[src/rtl/step_sequencer.sv]
// step_sequencer: step/direction pulse generator for a stepper driver.
//
// Accepts one move command at a time (step count, direction, period) and
// emits exactly that many step pulses. The direction output is updated on
// accept and held for DIR_SETUP cycles before the first step rises. Every
// step is high for PULSE_CYC cycles. Rising edges are eff_period apart,
// where eff_period = max(cmd_period, PULSE_CYC+1).
//
// Optional feature macro: STEP_RAMP_EN
//   When defined, the step interval follows a trapezoidal profile. It
//   starts at max(START_PER, eff_period) and falls by RAMP_DEC per step
//   down to eff_period. It rises again by RAMP_DEC per step near the end
//   of the move, capped at the start interval.
//   When undefined, the interval is constant, and START_PER and RAMP_DEC
//   are unused.
//
// Ports:
//   clk, rst                 clock, synchronous active-high reset
//   cmd_valid / cmd_ready    command handshake (cmd_ready = IDLE & ~rst)
//   cmd_steps, cmd_dir,      move parameters, latched on accept
//   cmd_period
//   abort                    stop at next safe point (never a runt pulse)
//   step, dir                driver pins
//   busy                     move in progress
//   done, aborted            one-cycle end-of-move pulse, plus abort flag
//   steps_left               steps not yet issued
module step_sequencer #(
    parameter int CNT_W     = 24,
    parameter int PER_W     = 16,
    parameter int PULSE_CYC = 8,
    parameter int DIR_SETUP = 4,
    parameter int START_PER = 4000,
    parameter int RAMP_DEC  = 16
) (
    input  logic             clk,
    input  logic             rst,
    input  logic             cmd_valid,
    output logic             cmd_ready,
    input  logic [CNT_W-1:0] cmd_steps,
    input  logic             cmd_dir,
    input  logic [PER_W-1:0] cmd_period,
    input  logic             abort,
    output logic             step,
    output logic             dir,
    output logic             busy,
    output logic             done,
    output logic             aborted,
    output logic [CNT_W-1:0] steps_left
);

    typedef enum logic [2:0] {
        S_IDLE,
        S_SETUP,
        S_PULSE_HI,
        S_PULSE_LO,
        S_DONE
    } state_t;

    // The shortest legal period leaves one low cycle after the high time.
    localparam logic [PER_W-1:0] MIN_PER   = PER_W'(PULSE_CYC + 1);
    localparam logic [PER_W-1:0] SETUP_LD  = PER_W'(DIR_SETUP - 1);
    localparam logic [PER_W-1:0] HI_LD     = PER_W'(PULSE_CYC - 1);

    state_t           state_reg;
    logic [PER_W-1:0] cnt_reg;        // cycles remaining in current phase, minus one
    logic [PER_W-1:0] per_reg;        // interval of the pulse in flight
    logic             abort_pend_reg; // abort seen during the high time
    logic             step_reg;
    logic             dir_reg;
    logic             busy_reg;
    logic             done_reg;
    logic             aborted_reg;
    logic [CNT_W-1:0] steps_left_reg;

    logic [PER_W-1:0] eff_period;
    logic [PER_W-1:0] hi_per;         // interval to use for the pulse about to rise

    assign eff_period = (cmd_period < MIN_PER) ? MIN_PER : cmd_period;

`ifdef STEP_RAMP_EN
    localparam logic [PER_W:0] START_X = (PER_W + 1)'(START_PER);
    localparam logic [PER_W:0] DEC_X   = (PER_W + 1)'(RAMP_DEC);

    logic [PER_W-1:0] floor_reg;      // eff_period of the current move
    logic [CNT_W-1:0] accel_cnt_reg;  // steps taken above the floor while accelerating
    logic             decel_reg;      // deceleration has begun
    logic             ramp_decel;
    logic [PER_W:0]   ramp_top;
    logic [PER_W:0]   ramp_sum;

    always_comb begin
        ramp_top   = (START_X > {1'b0, floor_reg}) ? START_X : {1'b0, floor_reg};
        ramp_sum   = {1'b0, per_reg} + DEC_X;
        ramp_decel = 1'b0;
        hi_per     = per_reg;
        if (state_reg == S_SETUP) begin
            hi_per = ramp_top[PER_W-1:0];
        end else begin
            // steps_left is still the pre-decrement count here
            ramp_decel = decel_reg || (steps_left_reg <= accel_cnt_reg);
            if (ramp_decel) begin
                hi_per = (ramp_sum > ramp_top) ? ramp_top[PER_W-1:0] : ramp_sum[PER_W-1:0];
            end else if ({1'b0, per_reg} > ({1'b0, floor_reg} + DEC_X)) begin
                hi_per = per_reg - DEC_X[PER_W-1:0];
            end else begin
                hi_per = floor_reg;
            end
        end
    end
`else
    always_comb begin
        hi_per = per_reg;
    end
`endif

    always_ff @(posedge clk) begin
        if (rst) begin
            state_reg      <= S_IDLE;
            cnt_reg        <= '0;
            per_reg        <= '0;
            abort_pend_reg <= 1'b0;
            step_reg       <= 1'b0;
            dir_reg        <= 1'b0;
            busy_reg       <= 1'b0;
            done_reg       <= 1'b0;
            aborted_reg    <= 1'b0;
            steps_left_reg <= '0;
`ifdef STEP_RAMP_EN
            floor_reg      <= '0;
            accel_cnt_reg  <= '0;
            decel_reg      <= 1'b0;
`endif
        end else begin
            done_reg    <= 1'b0;
            aborted_reg <= 1'b0;
            case (state_reg)
                S_IDLE: begin
                    // cmd_ready is 1 here because rst is low
                    if (cmd_valid) begin
                        dir_reg        <= cmd_dir;
                        steps_left_reg <= cmd_steps;
                        per_reg        <= eff_period;
                        abort_pend_reg <= 1'b0;
`ifdef STEP_RAMP_EN
                        floor_reg      <= eff_period;
                        accel_cnt_reg  <= '0;
                        decel_reg      <= 1'b0;
`endif
                        if (cmd_steps == '0) begin
                            state_reg <= S_DONE;
                            done_reg  <= 1'b1;
                        end else begin
                            state_reg <= S_SETUP;
                            busy_reg  <= 1'b1;
                            cnt_reg   <= SETUP_LD;
                        end
                    end
                end

                S_SETUP, S_PULSE_LO: begin
                    if (abort) begin
                        state_reg   <= S_DONE;
                        busy_reg    <= 1'b0;
                        done_reg    <= 1'b1;
                        aborted_reg <= 1'b1;
                    end else if (cnt_reg != '0) begin
                        cnt_reg <= cnt_reg - 1'b1;
                    end else if (state_reg == S_PULSE_LO && steps_left_reg == '0) begin
                        state_reg <= S_DONE;
                        busy_reg  <= 1'b0;
                        done_reg  <= 1'b1;
                    end else begin
                        // Rise of the next step
                        state_reg      <= S_PULSE_HI;
                        step_reg       <= 1'b1;
                        cnt_reg        <= HI_LD;
                        per_reg        <= hi_per;
                        steps_left_reg <= steps_left_reg - 1'b1;
                        abort_pend_reg <= 1'b0;
`ifdef STEP_RAMP_EN
                        decel_reg <= ramp_decel;
                        if (!ramp_decel && hi_per > floor_reg) begin
                            accel_cnt_reg <= accel_cnt_reg + 1'b1;
                        end
`endif
                    end
                end

                S_PULSE_HI: begin
                    // Abort is remembered so the high time always completes
                    if (cnt_reg != '0) begin
                        cnt_reg        <= cnt_reg - 1'b1;
                        abort_pend_reg <= abort_pend_reg | abort;
                    end else begin
                        step_reg <= 1'b0;
                        if (abort_pend_reg || abort) begin
                            state_reg   <= S_DONE;
                            busy_reg    <= 1'b0;
                            done_reg    <= 1'b1;
                            aborted_reg <= 1'b1;
                        end else begin
                            state_reg <= S_PULSE_LO;
                            cnt_reg   <= per_reg - MIN_PER;
                        end
                    end
                end

                S_DONE: begin
                    state_reg <= S_IDLE;
                end

                default: begin
                    state_reg <= S_IDLE;
                    busy_reg  <= 1'b0;
                    step_reg  <= 1'b0;
                end
            endcase
        end
    end

    assign cmd_ready  = (state_reg == S_IDLE) && !rst;
    assign step       = step_reg;
    assign dir        = dir_reg;
    assign busy       = busy_reg;
    assign done       = done_reg;
    assign aborted    = aborted_reg;
    assign steps_left = steps_left_reg;

endmodule

[config.mk]
export PLATFORM = asap7
export DESIGN_NAME = step_sequencer
export DESIGN_NICKNAME = d
export VERILOG_FILES = /design/src/rtl/step_sequencer.sv
export SDC_FILE = /design/constraint.sdc
export NUM_CORES = 1
export LEC_CHECK = 0
export BUFFER_PORTS_ARGS = -buffer_cell BUFx3_ASAP7_75t_R
export CORE_MARGIN = 1.5
export CORE_UTILIZATION = 29
export CORNER = BC
export CTS_CLUSTER_DIAMETER = 10
export DETAILED_ROUTE_END_ITERATION = 6
export GPL_ROUTABILITY_DRIVEN = 0
export PLACE_DENSITY_LB_ADDON = 0.25
export SYNTH_ARGS = -nofsm -noshare
export SYNTH_HDL_FRONTEND = slang
export SYNTH_SLANG_ARGS = --single-unit
[constraint.sdc]
# times in ps, capacitances in fF
create_clock -name clk -period 392 [get_ports clk]
set_input_delay 39.2 -clock clk [delete_from_list [all_inputs] [get_ports clk]]
set_output_delay 39.2 -clock clk [all_outputs]
set_load 10 [all_outputs]
# Yosys cells after proc, flatten, opt, wreduce, memory -nomap -nowiden
# Cells that the tools add are included.
# totals
wordCells	103
output_inout_bits	30
register_bits	65
# op_classes
n_mux	51
eq_ne	16
bitwise	3
n_addsub	3
n_reduce_logical	19
order_cmp	1
# op_table
cell	count
$mux 16	8
$mux 24	4
$logic_not 24->1	2
$pmux 16 s3	1
$pmux 24 s2	1
$mux 1	24
$sub 24x1->24 const B	1
$mux 3	7
$lt 16x4->1 const B	1
$ne 2x2->1 const B	8
$reduce_bool 16->1	1
$sub 16x1->16 const B	1
$sub 16x4->16 const B	1
$ne 3x3->1 const B	4
$reduce_and 6->1	2
$reduce_and 5->1	2
$pmux 1 s3	3
$pmux 3 s3	1
$reduce_and 7->1	1
$eq 3x2->1 const B	2
$pmux 1 s4	1
$reduce_or 2->1	2
$eq 3x1->1 const B	1
$eq 3x3->1 const B	1
11 further kinds	13

# Logic depth before layout (Yosys ltp)
# Gate-level depths: netlist of the first run.
# depth
depth_word	6
mapped_depth	9

# Worst setup path before layout of the first run
# OpenSTA, ideal clock, no wires.
# synth_timing
path_kind	register -> register
startpoint	register cnt_reg[0]
endpoint	register steps_left_reg[19], in the netlist steps_left[19]
path_stages_with_launch	9
setup_time_ps	15.4
arrival_time_ps	230.8
path_slack_ps	145.8
required_ps	376.6
synth_period_minus_slack_ps	246.2
cell_sequence	DFFHQNx1 AND4x1 BUFx6f AND5x2 AO21x1 AND4x2 BUFx6f AND2x4 AO32x2
# synth_via
elab_chain_cells	3
# synth_lines
item	line	text
start, declared	65	logic [PER_W-1:0] cnt_reg;
start signal, assigned	167	cnt_reg <= cnt_reg - 1'b1;
start signal, assigned	192	cnt_reg <= cnt_reg - 1'b1;
start signal, assigned	203	cnt_reg <= per_reg - MIN_PER;
$reduce_bool 16->1	166	end else if (cnt_reg != '0) begin
$ne 2x2->1 (no source line)	--	
$reduce_and 5->1 (no source line)	--	
end signal, assigned	141	steps_left_reg <= cmd_steps;
end signal, assigned	178	steps_left_reg <= steps_left_reg - 1'b1;
end, declared	73	logic [CNT_W-1:0] steps_left_reg;
# Every way passes these cells.
# A chain may end at the register's enable or synchronous reset.

# Worst setup path in the final report of the first run
# layout_timing
startpoint	register steps_left_reg[0], in the netlist steps_left[0]
endpoint	register cnt_reg[15]
# layout_via
elab_chain_cells	4
# layout_lines
item	line	text
$logic_not 24->1	168	end else if (state_reg == S_PULSE_LO && steps_left_reg == '0) begin
$logic_and 1x1->1	168	
$ne 3x3->1 (no source line)	--	
$reduce_and 6->1 (no source line)	--	
# Every way passes these cells.

==> results of run 1 <==
[how the worst max path moves through the flow]
stage                                end  depth (start not counted)
final                        cnt_reg[15]                          6
after global routing         cnt_reg[15]                          6
after CTS                    cnt_reg[15]                          6
after detailed placement     cnt_reg[15]                          6
after global placement       cnt_reg[15]                          6
after floorplan           steps_left[19]                          8
[worst reg2reg max path, stage delays in order (launching register included)]
cell      delay [ps]
DFFHQNx1          47
AND3x1            46
AND3x1            52
AND4x1            34
OA21x2            35
NOR2x1            45
AO33x2            51
[stage by stage]
stage,power (mW),util [%]
floorplan,1.99,-
global placement,2.16,32.9
detailed placement,2.16,32.9
CTS,2.41,34.0
global route,2.50,34.0
finish,2.41,34.0
[cells by family (layout without fill, tap and decap cells)]
| group | after synthesis | count (layout) | share of synthesized area [%] |
|---|---|---|---|
| buffers and inverters | 86 | 144 | 8.06 |
| xor gates and xnor gates | 11 | 11 | 2.75 |
| AOI/OAI and AO/OA | 161 | 161 | 28.2 |
| DFF | 65 | 65 | 29.5 |
| and+or+nand+nor | 215 | 215 | 31.5 |
[Yosys cell counts, drive strengths merged, types with 7 or more instances]
master	n
AOI21	19
AND4	17
OA211	21
AND2	23
AO32	31
AND5	7
OR2	11
BUF	39
AND3	47
INV	47
OA21	14
NOR2	36
NAND2	32
OR3	23
AO21	45
OR4	7
DFFHQN	65
XNOR2	10
AO22	7
OAI21	12
[power breakdown]
| group | internal, mW | switching (mW) | total, mW | leakage [nW] |
|---|---|---|---|---|
| registers | 0.427 | 0.125 | 0.552 | 10.6 |
| clock network | 0.132 | 0.114 | 0.246 | 1.99 |
| logic | 0.712 | 0.900 | 1.61 | 34.1 |
[final cells by class]
class	count	share of cell area, %
well taps	108	4.28
clock buffers	11	2.44
inverters	47	2.81
multi-input cells	387	54.4
clock inverters	5	0.673
flip-flops and latches	65	25.7
repair buffers	81	9.62
[routing by layer]
metal	global-route usage, %	part of all wire (%)	vias up
M7	0	0	-
M6	0	0	0
M5	1.33	2.9	0
M4	2.60	9.4	56
M3	11.2	45	312
M2	15.1	42	2881
M1	-	-	2070
==> results.md, run 1 <==
- Worst path slowest cell: AND3x1
- GR Overflow Total: 0
- Hold path depth: 2
- VDD IR max: about 6 mV
- # DRC: 0
- IO buf count: 74
- Placed insts: 688
- WL/cell: 2.33 um
- CP top delay family: simple AND/OR/NAND/NOR gates
- CP max stage delay: about 50 ps
- Most common cell after layout, fill and taps aside: BUFx3
- Setup TNS Final: 0 ps
- R2R cell count: 6
- Worst Tran Pin Value: 116 ps
- Max Clock Freq: between 3000 and 4000 MHz
- Crit end category: register
- CTS buffer count: 9
- Post-DP HPWL: roughly 1200 um
- Tmin final: 313 ps
- CP most frequent cell: AND3x1
- CP required: 439 ps
- Pre-CTS WS: 79.4 ps
- Max Cap Viol: 0
- Clk_skew: approximately 3.6 ps
- Hold_buf cts: 0
- Register area share after synthesis: 29.5%
- Diode count: 0
- Drt first pass iters: 4
- Layout fillers: around 1000
- Avg Inst Size Synth: about 0.12 um^2
- Post CTS Setup Buffer Count: 0
- Worst-path cell chain: AND3x1 -> AND3x1 -> AND4x1 -> OA21x2 -> NOR2x1 -> AO33x2
- Leading area contributor after synthesis: DFFHQNx1
- Vias in the first global route: between 4000 and 5000
- Synth Cell Area: 64.2 um^2
- CTS Root Cell: BUFx4
- Vias per std cell: 7.56
- Mapped Nets: 583
- Unique cell type count in the Yosys netlist: 39
- Maximum level of the CTS H-tree: 3
- Hold_ws: 7.77 ps
- Row Count: 54
- Post_cts resized: 0
- Num ports: 75
- Pin count of the biggest net entering global routing: between 50 and 60
- Starting DRC count in detailed routing: 165
- Asr flop ratio synth: 0%
- Placed standard-cell area: 71.3 um^2
- Final Instance Count excl. Fillers: 704
- Share of cells above drive strength 1: 31.5%
- M2 WL: 697 um
- FF-to-FF Start: steps_left[0]
- DR WL M4: about 160 um
- Final worst path period share: 79.7%
- Worst Path Max Fanout: 17
- Clock Tree Buf Depth: 2
- Register area: between 15 and 20 um^2
- Worst Hold Launch: cmd_dir
- Status: completed
- Via count: between 5000 and 6000
- CTS tree: done
- Seq cells post-synth: between 60 and 70
- Area growth, synth to finish: 14.7%
- Fin nets: between 600 and 700
- Synthesized netlist cell count: roughly 540
- Area of the multi-input gates: 40.1 um^2
- HP Class: input port to register
- Post-route cell area: 73.6 um^2
- Yosys warning total: 1
- Max-slew headroom: 63.7%
- Num Clock Sinks: 65
- Starting density of the core: 29.7%
- CP Buf/Inv Count: 0
- CORE AREA: 217 um^2
- Final setup viols: 0
- Final WS setup: 79.4 ps
- CP Data Arrival Time: ~360 ps
- Post-route ant nets: 0
- Top cell type's share of synthesized area: just under 30%
- Die width: 17.9 um
- Crit path launch: steps_left[0]
- Hold endpoint: dir
- Pwr dens: 32700 mW/mm^2
- Startpoint Class: register
- M3 wire len: ~740 um
- Commonest non-fill, non-tap cells in the layout: 81 x BUFx3, 65 x DFFHQNx1, 47 x AND3x1, 46 x INVx1, 45 x AO21x1
- Synth Flop Type: DFFHQNx1
- Leak: roughly 47 nW
- Final Hold Vio Count: 0
- Clock transition at path regs: 19 ps
- Gr usage total: under 10%
- Critical path class: register to register
- Worst reg-to-reg setup slack: 79 ps
- First-pass GRT wire length: 2580 um
- Worst R2R End: cnt_reg[15]
- RSZ-0062 raised after global routing: false
- Die area: 320 um^2
- Area contributors post-synth: DFFHQNx1 30%, AND3x1 6.4%, AO21x1 6.1%
- Clock Latency Late Sink: just under 50 ps
- Max reg flops: 24
- Final wirelength: 1640 um
- Slew Limit Fails: 0
- Chip height: about 18 um
(Power assumes the default switching activity.)
==> inputs of run 2 (changes only) <==
--- a/config.mk
+++ b/config.mk
@@ -5,6 +5,7 @@
 export SDC_FILE = /design/constraint.sdc
 export NUM_CORES = 1
 export LEC_CHECK = 0
+export ABC_AREA = 1
 export BUFFER_PORTS_ARGS = -buffer_cell BUFx3_ASAP7_75t_R
 export CORE_MARGIN = 1.5
 export CORE_UTILIZATION = 29
==> constraint.sdc (replaced) <==
# times in ps, capacitances in fF
create_clock -name clk -period 300 [get_ports clk]
set_input_delay 30 -clock clk [delete_from_list [all_inputs] [get_ports clk]]
set_output_delay 30 -clock clk [all_outputs]
set_load 10 [all_outputs]
==> run 2 against run 1 <==
  * Die area is 12% higher
  * Sequential power is 28% higher
  * Register-to-register slack worse by 43 ps
  * Cell count is 20% higher
  * Routed wire length is 2.4% higher
  * Final area is 17% higher
  * Non-clock buffer count is 24 higher
  * Power is 45% higher
  * Fmax is 19% higher
  * Clock-buffer cell count is 3 higher
  * Utilization is 0.60 points higher
  * Critical path depth is 5 higher
  * Largest power group unchanged
  * Highest routed layer unchanged
==> results.md, run 2 <==
- Avg Inst Size Synth: 0.116 um^2 (-2.7%)
- Fin nets: 772 (+21%)
- Leak: 52.3 nW (+12%)
- Final setup viols: 0 (unchanged)
- HP Class: input port to register
- Synth Flop Type: DFFHQNx1
- Post-DP HPWL: 1310 um (+9.0%)
- Vias in the first global route: 5075 (+5.9%)
- Pin count of the biggest net entering global routing: 32 (-43%)
- Seq cells post-synth: 65 (unchanged)
- Post-route cell area: 86.0 um^2 (+17%)
- Diode count: 0 (unchanged)
- Final wirelength: 1680 um (+2.4%)
- Startpoint Class: register
- Worst Path Max Fanout: 22 (+5)
- IO buf count: 74 (unchanged)
- Share of cells above drive strength 1: 29.3% (-2.3 points)
- Clock Latency Late Sink: 48 ps (about the same)
- Clock transition at path regs: 18 ps (about the same)
- Setup TNS Final: 0 ps (unchanged)
- Commonest non-fill, non-tap cells in the layout: 101 x NAND2x1, 83 x BUFx3, 79 x INVx1, 75 x NOR2x1, 65 x DFFHQNx1
- Final Util: 34.6% (+0.60 points)
- Crit end category: register
- CTS tree: done
- M2 WL: 746 um (+7.0%)
- Gr usage total: 5.70% (-0.46 points)
- Post CTS Setup Buffer Count: 0 (unchanged)
- Final Hold Vio Count: 0 (unchanged)
- Top-count cell post-synth: NAND2x1
- # DRC: 0 (unchanged)
- Starting DRC count in detailed routing: 64 (-61%)
- First-pass GRT wire length: 2630 um (+1.7%)
- Vias per std cell: 6.42 (-15%)
- Area growth, synth to finish: 16.9%
- Post-synth top cells: 101 x NAND2x1, 79 x INVx1, 75 x NOR2x1, 65 x DFFHQNx1, 58 x AOI21x1
- Hold path depth: 4 (+2)
- Status: completed
- Asr flop ratio synth: 0% (unchanged)
- RSZ-0062 raised after global routing: false
- Max reg flops: 24 (unchanged)
- Starting density of the core: 29.6% (-0.053 points)
- Tmin final: 263 ps (-49.2 ps)
- WL/cell: 1.98 um (-15%)
- CTS Root Cell: BUFx4
- Mapped Nets: 679 (+16%)
- Post-route ant nets: 0 (unchanged)
- Layout fillers: 1249 (+22%)
- Unique cell type count in the Yosys netlist: 33 (-15%)
- Leading area contributor after synthesis: DFFHQNx1
- Yosys warning total: 1 (unchanged)
- Max-slew headroom: 65.7% (+2.0 points)
- M3 wire len: 799 um (+7.8%)
- Register area share after synthesis: 25.8% (-3.8 points)
- VDD IR max: 11.2 mV (+86%)
- Area of the multi-input gates: 48.8 um^2 (+22%)
- DR WL M4: 85 um (-45%)
- Max Clock Freq: 3800 MHz (+19%)
- Maximum level of the CTS H-tree: 3 (unchanged)
- Critical path class: register to register
- Chip height: 18.9 um (+5.9%)
- CP required: 345 ps (-94 ps)
- Most common cell after layout, fill and taps aside: NAND2x1
- Register area: 19.0 um^2 (unchanged)
- Clock Tree Buf Depth: 2 (unchanged)
- Area contributors post-synth: DFFHQNx1 26%, NAND2x1 12%, AOI21x1 9.2%
- Drt first pass iters: 4 (unchanged)
- Max Cap Viol: 0 (unchanged)
- Pwr dens: 40600 mW/mm^2 (+24%)
- R2R cell count: 11 (+5)
- Hold_buf cts: 15 (+15)
- Final worst path period share: 87.8% (+8.0 points)
- Num ports: 75 (unchanged)
- CORE AREA: 249 um^2 (+15%)
- Die width: 18.9 um (+5.9%)
- Post_cts resized: 0 (unchanged)
- Synth Cell Area: 73.6 um^2 (+15%)
- Clk_skew: 3.93 ps (+0.305 ps)
- Top cell type's share of synthesized area: 25.8% (-3.8 points)
- CP Data Arrival Time: 309 ps (-51 ps)
- CTS buffer count: 9 (unchanged)
- Via count: 5434 (+2.2%)
- Slew Limit Fails: 0 (unchanged)
- Overall power: 3.50 mW (+45%)
- GR Overflow Total: 0 (unchanged)
- Worst Tran Pin Value: 110 ps (-6.54 ps)
- Placed standard-cell area: 82.9 um^2 (+16%)
- Num Clock Sinks: 65 (unchanged)
- Die area: 358 um^2 (+12%)
- Row Count: 58 (+7.4%)
- Synthesized netlist cell count: 634 (+18%)
[run 2: cell count changes after synthesis, moves of 14 or more]
cell	previous run	this run
OR3x1	23	0
AO32x1	29	0
OAI21x1	12	48
AOI21x1	19	58
INVx1	46	79
NAND2x1	32	101
NOR2x1	36	75
AND3x1	47	14
AND4x1	16	2
BUFx2	33	17
XOR2x2	1	16
[run 2: cells by family after synthesis]
group | Yosys count | share of synthesized area, %
AO/OA/AOI/OAI | 192 | 29.5
buffers and inverters | 109 | 7.92
flip-flops | 65 | 25.8
XOR/XNOR | 19 | 4.14
AND/OR/NAND/NOR | 249 | 32.7
[run 2: through the flow]
step                      instances  hold WS (ps)  setup slack (ps)
after global placement          814          42.8              37.1
after CTS                       844         0.160              37.9
after global routing            847          2.71              23.8
final                           847          5.27              36.7
after detailed placement        814          43.0              34.0
after floorplan                 634          34.2              52.4
[run 2: power by group]
group | internal, mW | total (mW) | switching [mW]
registers | 0.562 | 0.704 | 0.142
logic | 0.940 | 2.52 | 1.58
clock network | 0.149 | 0.271 | 0.122
total | 1.65 | 3.50 | 1.84
[run 2: cell type report]
| cell class | count | share of cell area [%] |
|---|---|---|
| sequential | 65 | 22.0 |
| clock inverter | 1 | 0.0847 |
| clock buffer | 14 | 2.05 |
| tap | 116 | 3.93 |
| multi-input combinational | 460 | 56.7 |
| inverter | 86 | 4.52 |
| timing repair buffer | 105 | 10.6 |
[run 2: path summary, 6_finish.rpt]
check / startpoint / end / slack, ps
worst max-delay path: cnt_reg[4] / steps_left[16] / 37
worst min register to register: hi_per[3] / hi_per[3] / 43
worst min-delay path: cmd_steps[14] / steps_left[14] / 5
worst max register to register: cnt_reg[4] / steps_left[16] / 37
[run 2: per-layer routing]
metal | track usage (%) | share of wire (%)
M7 | 0 | 0
M6 | 0 | 0
M5 | 1.71 | 2.9
M4 | 1.68 | 5.1
M3 | 11.0 | 48
M2 | 13.4 | 44
[run 2: critical path, cell delays in order (launching register included)]
cell and delay, ps:
DFFHQNx1 47, NAND2x1 23, NOR2x1 15, NAND2x2 22, NOR2x2 18, NAND2x2 17, NAND2x1 16, NAND2x2 17
NOR2x2 20, BUFx6f 25, NAND2x1 20, AOI21x1 10
